<file path="config.mk">
export PLATFORM = asap7
export DESIGN_NAME = key_event_ctrl
export DESIGN_NICKNAME = d
export VERILOG_FILES = /design/src/rtl/key_event_ctrl.sv
export SDC_FILE = /design/constraint.sdc
export NUM_CORES = 1
export LEC_CHECK = 0
export BUFFER_PORTS_ARGS = -buffer_cell BUFx2_ASAP7_75t_R
export CAP_MARGIN = 20
export CORE_MARGIN = 2
export CORE_UTILIZATION = 59
export CORNER = TC
export CTS_CLUSTER_SIZE = 16
export DETAILED_ROUTE_END_ITERATION = 12
export PLACE_DENSITY = 0.89
export SLEW_MARGIN = 20
export SYNTH_ARGS = -nofsm -noshare
export SYNTH_HDL_FRONTEND = slang
export SYNTH_SLANG_ARGS = --single-unit
</file>
<file path="constraint.sdc">
# times in ps, capacitances in fF
create_clock -name clk_i -period 454 [get_ports clk_i]
set_clock_uncertainty 15 [all_clocks]
set_input_delay 68.1 -clock clk_i [delete_from_list [all_inputs] [get_ports clk_i]]
set_output_delay 68.1 -clock clk_i [all_outputs]
set_load 1 [all_outputs]
</file>
<file path="src/rtl/key_event_ctrl.sv">
// key_event_ctrl: debounced multi-key press controller.
// Each active-low key is synchronized, sampled on a shared 10 ms tick and
// classified as SHORT or LONG. Events wait in a one-deep per-key pending slot,
// are granted lowest-index first into a small FIFO and leave over valid/ready.
// Optional feature macro: KEY_REPEAT_EN (REPEAT events while a LONG press is held).
module key_event_ctrl #(
  parameter int unsigned CLK_FREQ     = 100000000,
  parameter int unsigned N_KEYS       = 4,
  parameter int unsigned LONG_TICKS   = 100,
  parameter int unsigned REPEAT_TICKS = 20,
  parameter int unsigned FIFO_DEPTH   = 4,
  localparam int unsigned IDXW        = (N_KEYS > 1) ? $clog2(N_KEYS) : 1
) (
  input  logic                clk_i,
  input  logic                rstn_i,
  input  logic [N_KEYS-1:0]   key_i,
  output logic                evt_valid_o,
  input  logic                evt_ready_i,
  output logic [IDXW+1:0]     evt_data_o,
  output logic                evt_ovf_o
);

  localparam int unsigned TICK_CYC = CLK_FREQ / 100;
  localparam int unsigned TCW      = (TICK_CYC > 1) ? $clog2(TICK_CYC) : 1;
  localparam logic [TCW-1:0] TICK_MAX = TCW'(TICK_CYC - 1);
  localparam int unsigned HCW      = $clog2(LONG_TICKS + 1);
  localparam logic [HCW-1:0] HOLD_LONG = HCW'(LONG_TICKS);
  localparam logic [HCW-1:0] HOLD_PRE  = HCW'(LONG_TICKS - 1);
  localparam int unsigned PW       = (FIFO_DEPTH > 1) ? $clog2(FIFO_DEPTH) : 1;
  localparam int unsigned CW       = $clog2(FIFO_DEPTH + 1);
  localparam logic [PW-1:0] PTR_LAST = PW'(FIFO_DEPTH - 1);
  localparam logic [CW-1:0] CNT_FULL = CW'(FIFO_DEPTH);
  localparam int unsigned DW       = IDXW + 2;

  typedef enum logic [1:0] {S_IDLE, S_PRESS, S_HELD, S_REL} key_state_e;

  localparam logic [1:0] EV_NONE   = 2'b00;
  localparam logic [1:0] EV_SHORT  = 2'b01;
  localparam logic [1:0] EV_LONG   = 2'b10;
`ifdef KEY_REPEAT_EN
  localparam logic [1:0] EV_REPEAT = 2'b11;
  localparam int unsigned RCW      = (REPEAT_TICKS > 1) ? $clog2(REPEAT_TICKS) : 1;
  localparam logic [RCW-1:0] RPT_LAST = RCW'(REPEAT_TICKS - 1);
`endif

  // ---------------- input synchronizers and tick ----------------
  logic [N_KEYS-1:0] sync1_q, sync2_q;
  logic [TCW-1:0]    tick_cnt_q;
  logic              tick;

  assign tick = (tick_cnt_q == TICK_MAX);

  // Two-flop synchronizer per key; idle level (released) out of reset.
  always_ff @(posedge clk_i or negedge rstn_i) begin
    if (!rstn_i) begin
      sync1_q <= '1;
      sync2_q <= '1;
    end else begin
      sync1_q <= key_i;
      sync2_q <= sync1_q;
    end
  end

  // Free-running tick divider, one-cycle tick at terminal count.
  always_ff @(posedge clk_i or negedge rstn_i) begin
    if (!rstn_i) begin
      tick_cnt_q <= '0;
    end else if (tick) begin
      tick_cnt_q <= '0;
    end else begin
      tick_cnt_q <= tick_cnt_q + 1'b1;
    end
  end

  // ---------------- per-key press FSMs ----------------
  key_state_e        state_q [N_KEYS];
  key_state_e        state_d [N_KEYS];
  logic [HCW-1:0]    hold_q  [N_KEYS];
  logic [HCW-1:0]    hold_d  [N_KEYS];
  logic [N_KEYS-1:0] raise;
  logic [1:0]        raise_type [N_KEYS];
`ifdef KEY_REPEAT_EN
  logic [RCW-1:0]    rpt_q [N_KEYS];
  logic [RCW-1:0]    rpt_d [N_KEYS];
`endif

  // Key FSM state registers.
  always_ff @(posedge clk_i or negedge rstn_i) begin
    if (!rstn_i) begin
      for (int unsigned i = 0; i < N_KEYS; i++) begin
        state_q[i] <= S_IDLE;
        hold_q[i]  <= '0;
`ifdef KEY_REPEAT_EN
        rpt_q[i]   <= '0;
`endif
      end
    end else begin
      for (int unsigned i = 0; i < N_KEYS; i++) begin
        state_q[i] <= state_d[i];
        hold_q[i]  <= hold_d[i];
`ifdef KEY_REPEAT_EN
        rpt_q[i]   <= rpt_d[i];
`endif
      end
    end
  end

  // Key FSM next state and event raise, evaluated only on tick.
  always_comb begin
    raise = '0;
    for (int unsigned i = 0; i < N_KEYS; i++) begin
      state_d[i]    = state_q[i];
      hold_d[i]     = hold_q[i];
      raise_type[i] = EV_NONE;
`ifdef KEY_REPEAT_EN
      rpt_d[i]      = rpt_q[i];
`endif
      if (tick) begin
        case (state_q[i])
          S_IDLE: begin
            if (!sync2_q[i]) state_d[i] = S_PRESS;
          end
          S_PRESS: begin
            if (!sync2_q[i]) begin
              state_d[i] = S_HELD;
              hold_d[i]  = '0;
            end else begin
              state_d[i] = S_IDLE;
            end
          end
          S_HELD: begin
            if (sync2_q[i]) begin
              state_d[i] = S_REL;
            end else if (hold_q[i] < HOLD_LONG) begin
              hold_d[i] = hold_q[i] + 1'b1;
              if (hold_q[i] == HOLD_PRE) begin
                raise[i]      = 1'b1;
                raise_type[i] = EV_LONG;
`ifdef KEY_REPEAT_EN
                rpt_d[i]      = '0;
`endif
              end
            end
`ifdef KEY_REPEAT_EN
            else if (rpt_q[i] == RPT_LAST) begin
              rpt_d[i]      = '0;
              raise[i]      = 1'b1;
              raise_type[i] = EV_REPEAT;
            end else begin
              rpt_d[i] = rpt_q[i] + 1'b1;
            end
`endif
          end
          S_REL: begin
            if (sync2_q[i]) begin
              state_d[i] = S_IDLE;
              if (hold_q[i] < HOLD_LONG) begin
                raise[i]      = 1'b1;
                raise_type[i] = EV_SHORT;
              end
            end else begin
              state_d[i] = S_HELD;
            end
          end
          default: state_d[i] = S_IDLE;
        endcase
      end
    end
  end

  // ---------------- pending slots and arbiter ----------------
  logic [N_KEYS-1:0] pend_v_q, pend_v_d;
  logic [1:0]        pend_t_q [N_KEYS];
  logic [1:0]        pend_t_d [N_KEYS];
  logic [N_KEYS-1:0] gnt;
  logic              push;
  logic [DW-1:0]     push_data;
  logic              ovf_d, ovf_q;
  logic              full, empty, pop;

  // Fixed-priority grant: lowest-index valid slot, only when FIFO not full.
  always_comb begin
    gnt       = '0;
    push      = 1'b0;
    push_data = '0;
    if (!full) begin
      for (int unsigned i = 0; i < N_KEYS; i++) begin
        if (pend_v_q[i] && !push) begin
          gnt[i]    = 1'b1;
          push      = 1'b1;
          push_data = {pend_t_q[i], IDXW'(i)};
        end
      end
    end
  end

  // Slot update: grant clears, raise sets; a raise onto a still-occupied slot overwrites and flags loss.
  always_comb begin
    ovf_d = 1'b0;
    for (int unsigned i = 0; i < N_KEYS; i++) begin
      pend_v_d[i] = pend_v_q[i] & ~gnt[i];
      pend_t_d[i] = pend_t_q[i];
      if (raise[i]) begin
        if (pend_v_q[i] && !gnt[i]) ovf_d = 1'b1;
        pend_v_d[i] = 1'b1;
        pend_t_d[i] = raise_type[i];
      end
    end
  end

  // Pending slot and overflow pulse registers.
  always_ff @(posedge clk_i or negedge rstn_i) begin
    if (!rstn_i) begin
      pend_v_q <= '0;
      ovf_q    <= 1'b0;
      for (int unsigned i = 0; i < N_KEYS; i++) pend_t_q[i] <= EV_NONE;
    end else begin
      pend_v_q <= pend_v_d;
      ovf_q    <= ovf_d;
      for (int unsigned i = 0; i < N_KEYS; i++) pend_t_q[i] <= pend_t_d[i];
    end
  end

  // ---------------- event FIFO ----------------
  logic [DW-1:0] mem_q [FIFO_DEPTH];
  logic [PW-1:0] wr_ptr_q, rd_ptr_q;
  logic [CW-1:0] cnt_q;

  assign full  = (cnt_q == CNT_FULL);
  assign empty = (cnt_q == '0);
  assign pop   = !empty && evt_ready_i;

  // FIFO storage; cleared on reset so the head reads zero.
  always_ff @(posedge clk_i or negedge rstn_i) begin
    if (!rstn_i) begin
      for (int unsigned i = 0; i < FIFO_DEPTH; i++) mem_q[i] <= '0;
    end else if (push) begin
      mem_q[wr_ptr_q] <= push_data;
    end
  end

  // FIFO pointers and occupancy; explicit wrap keeps non-power-of-two widths safe.
  always_ff @(posedge clk_i or negedge rstn_i) begin
    if (!rstn_i) begin
      wr_ptr_q <= '0;
      rd_ptr_q <= '0;
      cnt_q    <= '0;
    end else begin
      if (push) wr_ptr_q <= (wr_ptr_q == PTR_LAST) ? '0 : wr_ptr_q + 1'b1;
      if (pop)  rd_ptr_q <= (rd_ptr_q == PTR_LAST) ? '0 : rd_ptr_q + 1'b1;
      if (push && !pop)      cnt_q <= cnt_q + 1'b1;
      else if (pop && !push) cnt_q <= cnt_q - 1'b1;
    end
  end

  assign evt_valid_o = !empty;
  assign evt_data_o  = mem_q[rd_ptr_q];
  assign evt_ovf_o   = ovf_q;

endmodule

</file>
# Word-level counts from Yosys, hierarchy flattened
# Cells that the tools add are included.
[word_totals]
reg_bits = 100
in_bits = 7
output_inout_bits = 6
[classes]
addsub = 9
order_cmp = 7
eq_ne = 40
mux = 128
n_bitwise = 10
n_reduce_logical = 43
[ops]
columns = ["operator", "n"]
rows = [
  ["$mux 7", 12],
  ["$mux 2", 30],
  ["$pmux 7 s2", 4],
  ["$mux 1", 55],
  ["$ne 2x2->1 const B", 20],
  ["$mux 4", 9],
  ["$add 7x1->7 const B", 4],
  ["$eq 7x7->1 const B", 4],
  ["$lt 7x7->1 const B", 4],
  ["$pmux 2 s3", 4],
  ["$add 20x1->20 const B", 1],
  ["$eq 2x2->1 const B", 10],
  ["$eq 20x20->1 const B", 1],
  ["$mux 20", 1],
  ["$reduce_and 5->1", 4],
  ["$bwmux 16", 1],
  ["$pmux 2 s2", 4],
  ["$reduce_and 3->1", 4],
  ["$logic_and 1x1->1", 11],
  ["$logic_not 1->1", 10],
  ["$reduce_bool 2->1", 5],
  ["$bmux 4 s2", 1],
  ["$demux 4 s2", 1],
  ["$eq 2x1->1 const B", 4],
  ["14 further kinds", 33],
]

# Longest topological paths before layout
# Gate-level depths: netlist (run 1).
[logic_depth]
ltp_word = 24
ltp_mapped = 7

# Worst setup path after synthesis (run 1)
# OpenSTA, ideal clock, no wires.
[synth_path]
path_kind = "register -> register"
from = "register tick_cnt_q[0]"
to = "register hold_q[9] (netlist name)"
setup_ps = 18.7
t_arrival_ps = 352.1
setup_slack_ps = 68.2
stages_incl_launch_ff = 8
path_buffers = 1
synth_period_minus_slack_ps = 385.8
path_cell_list = "DFFASRHQNx1 -> OR4x2 -> OR3x2 -> OR4x2 -> BUFx6f -> OR4x1 -> XOR2x2 -> AND2x2"
[synth_via]
elab_chain_cells = 2
[synth_lines]
columns = ["element", "line_no", "text"]
rows = [
  ["from (decl)", "48", "logic [TCW-1:0] tick_cnt_q;"],
  ["from (signal assigned)", "71", "tick_cnt_q <= tick_cnt_q + 1'b1;"],
  ["$eq 20x20->1", "51", "assign tick = (tick_cnt_q == TICK_MAX);"],
  ["$reduce_and 5->1 (no source line)", "n/a", ""],
  ["to (signal, indexed assignment)", "100", "hold_q[i] <= hold_d[i];"],
  ["to (decl)", "78", "logic [HCW-1:0] hold_q [N_KEYS];"],
]
# Every way passes these cells.
# A chain may end at the register's enable or synchronous reset.

# Worst setup path in the final report (run 1)
[layout_path]
from = "register tick_cnt_q[0]"
to = "register hold_q[18] (netlist name)"
# Same word-level chain as after synthesis.

==> reports/results.txt, run 1 <==
Setup violations remaining at the end of the flow were counted as 0. The die height is 15.4 µm, and the die extent in x is 15.4 µm. Slew at the pin closest to its max-slew limit: 207 ps.

The share of total power dissipated in sequential elements is 44.7%. The share of total power dissipated in combinational logic is 16.3%. The remaining global-route overflow was 0; the ratio of total power to cell area was 4550 nW/µm². Counting along the longest clock path gives a buffer depth of 2. The run gives 67 ps as the clock latency reported for the late side of the worst-skew pair. In this run the worst hold path is classified as primary input to asynchronous set/reset pin.

On the final layout, the worst hold slack is 12.4 ps. The total inserted antenna cells is 0. The run finished with clean final reports. Once the floorplan was initialized, standard cells occupied 61.5% of the core.

In this run the static leakage power is 61.9 nW. After synthesis the cells add up to 77.2 µm². Cell type contributing the most total cell area after synthesis: DFFASRHQNx1. For the number of I/O pins, the log shows 13. The sum of negative setup slack came out at 0 ps. Setup repair after global routing left no endpoint under its margin. After floorplanning, the core was divided into 41 placement rows.

After detailed routing, the number of remaining DRC violations is 0. Based on the critical path, the design can be clocked at up to 2.37 GHz. At the end of routability-driven placement, the weighted congestion stood at 0.553. At the end of the flow, the number of nets in the layout was 643. The category of the most critical setup path was flip-flop to flip-flop. In this run the tightest slew margin relative to its limit is 35.2%.

The logs give 1 for the count of yosys warnings during synthesis and 130 µW for the switching component of the power. The number of DRC markers in iteration 0 came out at 216. Clock tree synthesis found a total of 100 sinks.

For the aggregate global-route resource usage, the log shows 6.54%. STA classifies the critical path endpoint as a flip-flop. The cell count after synthesis came out at 517. After synthesis the netlist holds a flip-flop and latch count of 100. The run gives 3 as the maximum level of the CTS H-tree. The final critical delay including setup and external delays was 421 ps.

The core box area is 126 µm². The average cell area after synthesis was 0.149 µm². The average wire length per cell after detail routing was 1.73 µm; the number of buffers added by the clock tree synthesis step was 9. The switching part of the total power works out to 33.2%. The tools report the portion of total power attributed to the clock network as 39.0%.

The routed design uses 95 µm of M4 wire. By area the synthesized netlist is led by DFFASRHQNx1 (49%), NAND2x1 (4.9%), OR3x1 (4.1%), AO21x1 (3.5%), AND3x1 (3.3%). Once the clock tree was built, the setup fixing pass inserted 0 buffers. Clock-pin slew was measured on the worst setup and hold paths at 28 ps. Summing over every cut layer, the via total after detailed routing is 5109. The ratio of routed vias to standard cells is 7.07. Number of pins exceeding their max-slew limit in the final report: 0. The tools report the startpoint type of the worst setup path as a flip-flop. The residual antenna-violating net count after detailed routing is 0. The first global-routing pass estimated 2150 µm of wire. The final wirelength is 1250 µm. The via count of the first global-routing pass is 4736, and the pin count of the biggest net entering global routing is 63. STA puts the critical path data required time at 488 ps. The area added between synthesis and finish works out to 11.9%.

The logs give 0 for the number of hold violations in the final report and 0 for the number of max-cap violations. The area of the die is 238 µm². The routed design uses 685 µm of M3 wire.

The synthesized design devotes to its leading area cell type 49.1% of total area. Cell internal power was estimated by the tool at 262 µW. Counting the fill cells in the layout gives 585. CTS placed an instance of BUFx4 at the clock tree root. The maximum fanout count along the critical path was 29.

The run gives 3 as the first-pass iteration count of the detailed router. Summing all multi-input logic gate instances after layout gives 35.6 µm². Cells with a size suffix above 1 make up 23.1% of the layout. For this run, the register share of the synthesized area comes to 49.1%. Summed over all nets, the half-perimeter wirelength after detailed placement is 914 µm.

After detailed routing, the wire length on M2 is 450 µm. Tracing the worst setup path back leads to its startpoint at tick_cnt_q[0]. TritonCTS built the clock tree. The run gives 1.92 mV as the maximum vdd ir drop. For the worst setup path, the data arrival time is 455 ps. Dividing the final minimum period by the clock period gives 92.8%. The tools report the worst flop-to-flop path startpoint as tick_cnt_q[0]. The number of port buffers came out at 12. The unique cell type count in the Yosys netlist is 34, and the footprint of the flip-flops and latches is 37.9 µm².
[cell type report]
class	instances	share of cell area (%)
Clock inverter	2	0.219
Sequential cell	100	43.9
Tie cell	100	5.06
Tap cell	82	2.77
Clock buffer	14	1.96
Inverter	55	2.78
Timing Repair Buffer	24	2.11
Multi-Input combinational cell	346	41.2
[cell usage in the layout (no fill, tap or decap)]
master and n:
OR3x2 1, DFFASRHQNx1 100, NAND3x1 2, NOR2x1 17, BUFx8 4, BUFx2 20
BUFx4 9, OAI22x1 4, OR5x1 8, AO21x1 31, INVx5 1, INVx4 1
NAND2x1 43, AOI22x1 1, OR4x2 2, OR4x1 23, AO32x1 3, AND5x1 5
AOI21x1 8, TIEHIx1 100, OA21x2 21, OAI21x1 18, OR3x1 36, AND3x1 29
AO222x2 2, OR2x2 15, AND3x2 1, NOR3x1 3, BUFx3 5, OA22x2 1
OA211x2 8, AND2x2 28, OA222x2 1, INVx1 55, XOR2x2 14, AOI211x1 1
XNOR2x2 14, AND4x1 6
[cell usage after synthesis]
master,number
AND5x1,5
XOR2x2,14
AND4x1,6
NOR3x1,3
OA222x2,1
AND3x1,29
AO222x2,2
AND3x2,1
OA22x2,1
OAI21x1,18
TIEHIx1,1
AO32x1,3
OR4x2,2
OR5x1,8
BUFx6f,2
XNOR2x2,14
AOI211x1,1
OR3x1,36
NAND3x1,2
AOI22x1,1
NAND2x1,43
OR2x2,15
AO21x1,31
DFFASRHQNx1,100
BUFx2,13
OR4x1,23
OR3x2,1
AND2x2,28
OAI22x1,4
INVx1,55
OA211x2,8
OA21x2,21
NOR2x1,17
AOI21x1,8
[critical path, cell delays in order, from the launching register on]
cell	delay, ps
DFFASRHQNx1	80
OR4x2	53
OR3x2	43
OR4x2	82
OR4x1	65
XOR2x2	40
AND2x2	19
[registers in the layout, indices dropped and copies added, names as in the netlist]
register,cells
cnt_q,3
sync1_q,4
sync2_q,4
mem_q,16
pend_v_q,4
tick_cnt_q,20
state_q,8
pend_t_q,8
rd_ptr_q,2
wr_ptr_q,2
hold_q,28
evt_ovf_o,1
[power groups by stage]
stage                     registers (mW)  logic (mW)  clock network, mW
final                              0.176      0.0641              0.153
after global routing               0.176      0.0684              0.163
after CTS                          0.175      0.0643              0.154
after detailed placement           0.181      0.0630                  0
after global placement             0.180      0.0618                  0
after floorplan                    0.175      0.0504                  0
[path summary, 6_finish.rpt]
kind	endpoint	slack [ps]	cells past startpoint
worst max-delay path	hold_q[18]	33	6
worst min-delay path	mem_q[8]	12	1
worst max register to register	hold_q[18]	33	6
worst min register to register	sync2_q[3]	31	1
max in group asynchronous	hold_q[3]	284	2
min in group clk_i	cnt_q[2]	16	3
[cells by family after synthesis]
logic type	count (synthesis)	synth area share [%]
xor gates and xnor gates	28	5.81
other	1	0.0566
DFF	100	49.1
buffers and inverters	70	4.72
AOI/OAI and AO/OA	99	13.9
and+or+nand+nor	219	26.4
[routing by layer]
metal,vias up,track usage [%],part of all wire (%)
M1,1923,-,-
M2,2892,14.2,36
M7,-,0,0
M5,0,1.80,1.8
M6,0,0,0
M3,275,14.2,55
M4,19,1.40,7.6
[stage by stage]
stage / setup slack, ps / util, % / area (µm²) / power (mW) / cells
detailed placement: 40.5 / 66.9 / 84.0 / 0.244 / 699
global route: 23.9 / 68.9 / 86.4 / 0.407 / 723
finish: 32.8 / 68.9 / 86.4 / 0.393 / 723
CTS: 34.2 / 68.9 / 86.4 / 0.394 / 723
global placement: 43.5 / 66.9 / 84.0 / 0.242 / 699
floorplan: 68.2 / - / 81.6 / 0.226 / 616
[timing repair]
action                    CTS  global route
hold endpoints to repair    4             0
gates resized for setup     0             0
hold buffers                8             0
No activity file was read; power rests on OpenSTA's default activity.
==> inputs of run 2 (changes only) <==
CORE_UTILIZATION = 50   (was 59)
PLACE_DENSITY = 0.79   (was 0.89)
==> reports/results.txt, run 2 (synthesis gave the netlist of run 1 again) <==
The tools report the core box area as 150 µm² (+20%). The top cell types in the final layout, fill and taps aside, are DFFASRHQNx1 (100), TIEHIx1 (100), INVx1 (55), NAND2x1 (43), OR3x1 (36). The run gives 62.0 nW (+0.10%) as the reported leakage power. The run finished with clean final reports.

For the pin count of the biggest net entering global routing, the log shows 43 (-32%). The average wire length per cell after detail routing works out to 1.68 µm (-3.0%). Ratio of total power to cell area: 4280 nW/µm² (-5.9%).

The number of pins exceeding their max-slew limit in the final report is 0 (unchanged), and the detailed-placement wirelength estimate is 892 µm (-2.4%). The path class of the tightest hold or removal check is primary input to asynchronous set/reset pin. The number of DRC markers in iteration 0 is 108 (-50%), and the number of hold violations in the final report is 0 (unchanged).

TritonCTS built the clock tree. The category of the worst setup path capture point was a flip-flop. Total of endpoints with negative setup slack in the final report: 0 (unchanged). The residual antenna-violating net count after detailed routing is 0 (unchanged), and the number of buffers added by the clock tree synthesis step is 9 (unchanged).

Maximum clock frequency: 2.37 GHz (about the same). The run gives 270 µm² (+13%) as the area of the die. The share of the clock period used by the worst path after layout was 92.7% (about the same); the number of design rule violations left after detail routing was 0 (unchanged). The slew at the pin closest to its max-slew limit is 149 ps (-58.3 ps). The ratio of routed vias to standard cells is 6.97 (-1.4%), and the via count of the first global-routing pass is 4516 (-4.6%). The worst setup path is of the flip-flop to flip-flop kind. The final critical delay including setup and external delays is 421 ps (-0.127 ps), and the die extent in x is 16.4 µm (+6.4%). Setup repair after global routing left no endpoint under its margin. The first-pass GRT wire length is 2080 µm (-3.7%), and the number of flip-flops under the largest register name is 28 (unchanged). The initial core utilization was 51.4% (-10 points); the total inserted antenna cells was 0 (unchanged). The run gives 42.3 ps (+1.77 ps) as the pre-CTS setup slack. Clock latency reported for the late side of the worst-skew pair: 67 ps (about the same). The placer's final routability congestion estimate was 0.545 (-1.5%). Number of port buffers: 12 (unchanged). The sum of negative setup slack was 0 ps (unchanged). The tools report the maximum vdd ir drop as 1.60 mV (-16%).

The maximum fanout count along the critical path was 30 (+3.4%); the clock transition time at the flip-flop clock pins of the worst setup and hold paths was 29 ps (about the same). Die height: 16.4 µm (+6.4%). The count of buffers added by post-CTS timing repair for setup is 0 (unchanged). The largest registers in the layout are hold_q: 28 flops, tick_cnt_q: 20 flops, mem_q: 16 flops. The logs give 5.78% (-0.76 points) for the aggregate global-route resource usage and 0 (unchanged) for the remaining global-route overflow. Clock root buffer: BUFx4. The number of I/O pins is 13 (unchanged). The tools report the total number of vias as 5107 (-0.039%). The logs give 743 (+27%) for the number of fill cells in the layout and 489 ps (about the same) for the data required time of the worst path. The number of max-cap violations was 0 (unchanged).

The area added between synthesis and finish was 12.0%. Counting flops per register, the top entry is hold_q. The overall power after layout was 370 µW (-5.7%). The first-pass iteration count of the detailed router came out at 3 (unchanged). The worst setup slack after layout came out at 32.9 ps (+0.127 ps). For the critical path data arrival time, the log shows 456 ps (about the same). The fraction of final layout cells with drive strength greater than 1 works out to 23.3% (+0.24 points).

The logs give 45 (+9.8%) for the site row count and 0 (unchanged) for the number of instances resized during post-cts repair. The run gives 53.4% (+18 points) as the tightest slew margin relative to the limit. For the number of clock sinks, the log shows 100 (unchanged).

The maximum level of the CTS H-tree was 3 (unchanged); the final wirelength was 1230 µm (-1.7%). Startpoint type of the worst setup path: a flip-flop. The final net count is 647 (+0.62%).

The number of buffers between clock root and the deepest sink came out at 2 (unchanged).
[run 2: cell types whose count changed in the layout (fill, tap and decap cells not counted), sizes merged]
cell / delta
INV: +2
[run 2: final cells by class]
cell class	instances	area (µm²)	area share [%]
clock buffers	10	1.09	1.26
multi-input cells	346	35.6	41.2
tie cells	100	4.37	5.05
well taps	90	2.62	3.03
clock inverters	4	0.321	0.371
inverters	55	2.41	2.78
flip-flops and latches	100	37.9	43.8
repair buffers	28	2.17	2.51
[run 2: report_power, final]
part	leakage (nW)	total (mW)	switching (mW)	internal, mW
Combinational	45.6	0.0637	0.0321	0.0316
Clock	1.67	0.131	0.0843	0.0472
Sequential	14.7	0.175	0.0138	0.161
Total	62.0	0.370	0.130	0.240
[run 2: final timing paths]
kind	depth (start not counted)	from	slack (ps)	end
setup / recovery	6	tick_cnt_q[1]	33	hold_q[10]
max in group asynchronous	2	rstn_i	316	mem_q[10]
hold reg to reg	1	sync1_q[3]	27	sync2_q[3]
hold / removal	1	rstn_i	3	hold_q[2]
min in group clk_i	3	evt_ready_i	15	cnt_q[2]
setup reg to reg	6	tick_cnt_q[1]	33	hold_q[10]
[run 2: stage by stage]
| step | area (µm²) | hold slack (ps) | instances | utilization [%] |
|---|---|---|---|---|
| after floorplan | 81.6 | 26.4 | 616 | - |
| after global placement | 84.5 | 31.7 | 711 | 56.3 |
| after detailed placement | 84.5 | 31.9 | 711 | 56.3 |
| after CTS | 86.5 | 1.54 | 733 | 57.6 |
| after global routing | 86.5 | 3.42 | 733 | 57.6 |
| final | 86.5 | 2.99 | 733 | 57.6 |
[run 2: layer usage]
metal	part of all wire, %	global-route usage (%)	wire, µm
M4	7.6	1.34	94
M5	2.1	1.84	26
M2	38	13.0	472
M6	0	0	0
M3	52	11.9	639
M7	0	0	0
[run 2: worst max-delay path, cell delays in order (launching register included)]
cell and delay [ps]:
DFFASRHQNx1 78, OR4x2 52, OR3x2 43, OR4x2 84, OR5x1 69, XOR2x2 39, AND2x2 19
[run 2: timing repair]
item | 4_1_cts | 5_1_grt
hold endpoints to repair | 4 | 0
endpoints found under the setup margin | 0 | 0
hold buffers | 8 | 0
==> inputs of run 3 (changes only) <==
--- a/config.mk
+++ b/config.mk
@@ -11,4 +11,5 @@
 export CORE_UTILIZATION = 50
 export CORNER = TC
+export CTS_BUF_LIST = BUFx16f_ASAP7_75t_R
 export CTS_CLUSTER_SIZE = 16
 export DETAILED_ROUTE_END_ITERATION = 12
--- a/constraint.sdc
+++ b/constraint.sdc
@@ -4,3 +4,3 @@
 set_input_delay 68.1 -clock clk_i [delete_from_list [all_inputs] [get_ports clk_i]]
 set_output_delay 68.1 -clock clk_i [all_outputs]
-set_load 1 [all_outputs]
+set_load 2 [all_outputs]
==> reports/results.txt, run 3 (synthesis gave the netlist of run 1 again) <==
The first-pass GRT wire length was 2070 µm (about the same); the number of fill cells in the layout was 725 (-2.4%). For the number of instances resized during post-cts repair, the log shows 0 (unchanged). Total number of vias: 5049 (-1.1%). The final net count was 639 (-1.2%); the switching part of the total power was 30.6% (-4.5 points).

For the area of the die, the log shows 270 µm² (unchanged). The total inserted antenna cells came out at 0 (unchanged). In this run the most critical hold path is launched from key_i[0]. The count of buffers added by post-CTS timing repair for setup was 0 (unchanged). The number of buffers between clock root and the deepest sink came out at 2 (unchanged).

The logs give 0 (unchanged) for the remaining global-route overflow and 0 (unchanged) for the total of endpoints with negative setup slack in the final report. The final critical delay including setup and external delays is 419 ps (-2.03 ps), and the switching component of the power is 148 µW (+13%). Setup repair after global routing left no endpoint under its margin. STA classifies the critical path startpoint as a flip-flop. The sum of negative setup slack was 0 ps (unchanged); the area added between synthesis and finish was 13.7%.

The flow ran to the end, and the final reports show no timing, DRC or antenna violations. The clock root buffer is BUFx16f. STA classifies the critical path endpoint as a flip-flop.

The slew at the pin closest to its max-slew limit was 156 ps (+6.45 ps); the maximum fanout count along the critical path was 30 (unchanged). The run gives 36.8% (-10 points) as the relative contribution of sequential cells to total power. The placer's final routability congestion estimate came out at 0.545 (unchanged). Overall power after layout: 482 µW (+30%). The number of pins exceeding their max-slew limit in the final report is 0 (unchanged). Number of cells on the worst reg-to-reg path: 6 (unchanged). For the count of hold buffers inserted by post-cts repair, the log shows 0 (-8). hold_q holds more flip-flops than any other register. The ratio of total power to cell area was 5490 nW/µm² (+28%); the post-route core utilization was 58.4% (+0.84 points).

The initial core utilization is 51.4% (unchanged). The number of design rule violations left after detail routing is 0 (unchanged), and the fraction of final layout cells with drive strength greater than 1 is 22.4% (-0.97 points). The number of clock sinks was 100 (unchanged); the number of cells on the worst hold path was 1. The logs give 146 (+35%) for the number of DRC markers in iteration 0 and 12.9% (-0.12 points) for the M2 capacity usage during global routing.

For the number of max-cap violations, the log shows 0 (unchanged). The final wirelength is 1240 µm (+0.41%), and the share of power burned in combinational logic is 13.4% (-3.8 points). The tools report the aggregate global-route resource usage as 5.76% (-0.018 points). The library cells used most frequently in the layout, excluding fill and tap cells, are DFFASRHQNx1 (100), TIEHIx1 (100), INVx1 (55), NAND2x1 (43), OR3x1 (36). The number of port buffers was 12 (unchanged).

The run gives 0 (unchanged) as the residual antenna-violating net count after detailed routing. The die height was 16.4 µm (unchanged); the core box area was 150 µm² (unchanged). Register-to-register setup slack: 35 ps (+2 ps). For the site row count, the log shows 45 (unchanged). Pin count of the biggest net entering global routing: 43 (unchanged). The clock latency reported for the late side of the worst-skew pair is 49 ps (-18 ps).

The footprint of the flip-flops and latches was 37.9 µm² (unchanged). The via count of the first global-routing pass is 4499 (-0.38%), and the number of buffers added by the clock tree synthesis step is 9 (unchanged). The share of the clock period used by the worst path after layout was 92.3% (-0.45 points). The M3 usage is 11.9% (+0.056 points), and the average wire length per cell after detail routing is 1.71 µm (+1.5%). The first-pass iteration count of the detailed router came out at 4 (+1). The largest registers in the layout are hold_q: 28 flops, tick_cnt_q: 20 flops, mem_q: 16 flops.

The category of the most critical setup path is flip-flop to flip-flop. The tightest slew margin relative to the limit was 51.4% (-2.0 points). M2 is the most crowded layer. The ratio of routed vias to standard cells is 6.96 (about the same), and the number of flip-flops under the largest register name is 28 (unchanged). Detailed-placement wirelength estimate: 892 µm (unchanged). For hold timing, the worst endpoint is sync1_q[0]. In this run the critical register-to-register path is launched from tick_cnt_q[1]. For the data required time of the worst path, the log shows 468 ps (-20 ps). The class of the most critical hold timing path is primary input to flip-flop. The number of I/O pins is 13 (unchanged), and the die extent in x is 16.4 µm (unchanged). The clock transition time at the flip-flop clock pins of the worst setup and hold paths works out to 12 ps (-16 ps). The number of hold violations in the final report was 0 (unchanged); the critical path data arrival time was 433 ps (-22 ps). The maximum vdd ir drop was 2.43 mV (+52%). For the combined area of the multi-input logic cells, the log shows 35.6 µm² (unchanged). The M4 routing resource usage after global routing was 1.39% (+0.044 points).

The tools report the endpoint of the most critical register-to-register path as hold_q[10]. The run gives 334 µW (+39%) as the internal power summed over all cells. The reported leakage power came out at 64.8 nW (+4.5%).

The maximum level of the CTS H-tree came out at 3 (unchanged). The tools report the maximum clock frequency as 2.39 GHz (+0.48%). TritonCTS built the clock tree.

The tools report the portion of total power attributed to the clock network as 49.8% (+14 points).
==> run 3: cell types whose count changed in the layout (fill, tap and decap cells not counted) <==
cell and delta:
BUFx16f +9, BUFx4 -9, BUFx2 -8, BUFx8 -1, INVx2 +1
==> run 3: power groups by stage <==
stage          combinational (mW)  sequential (mW)  clock [mW]
4_1_cts                    0.0648            0.177       0.243
5_1_grt                    0.0685            0.178       0.251
2_1_floorplan              0.0526            0.175           0
3_5_place_dp               0.0646            0.181           0
6_report                   0.0648            0.177       0.240
3_3_place_gp               0.0641            0.180           0
==> run 3: critical path, stage by stage, from the launching register on <==
cell	delay, ps
DFFASRHQNx1	73
OR4x2	52
OR3x2	43
OR4x2	84
OR5x1	69
XOR2x2	39
AND2x2	19
==> run 3: cell type report <==
cell class	count	share of cell area, %
Clock buffer	9	3.29
Clock inverter	5	0.432
Inverter	55	2.74
Multi-Input combinational cell	346	40.6
Sequential cell	100	43.2
Tap cell	90	2.99
Tie cell	100	4.98
Timing Repair Buffer	20	1.81
==> run 3: layer usage <==
metal  up-vias  routed length, µm  part of all wire (%)
M7           -                  0                     0
M6           0                  0                     0
M5           0                 23                   1.9
M4          20                 92                   7.4
M3         273                646                    52
M2        2843                476                    38
M1        1913                  -                     -
==> run 3: how the worst max path moves through the flow <==
stage                     slack, ps          start  cells after the start    endpoint
final                            35  tick_cnt_q[1]                      6  hold_q[10]
after global routing             27  tick_cnt_q[1]                      6  hold_q[10]
after CTS                        35  tick_cnt_q[1]                      6  hold_q[10]
after detailed placement         42  tick_cnt_q[1]                      6  hold_q[18]
after global placement           46  tick_cnt_q[1]                      6  hold_q[10]
after floorplan                  68  tick_cnt_q[0]                      7   hold_q[9]
==> run 3: metrics by stage <==
stage               cell area, µm²  cells  hold WS [ps]  worst slack [ps]
floorplan                     81.6    616          26.4              68.2
global placement              84.5    711          31.7              46.5
detailed placement            84.5    711          31.9              42.3
CTS                           87.8    725          2.20              35.5
global route                  87.8    725          4.47              27.3
finish                        87.8    725          6.17              34.9
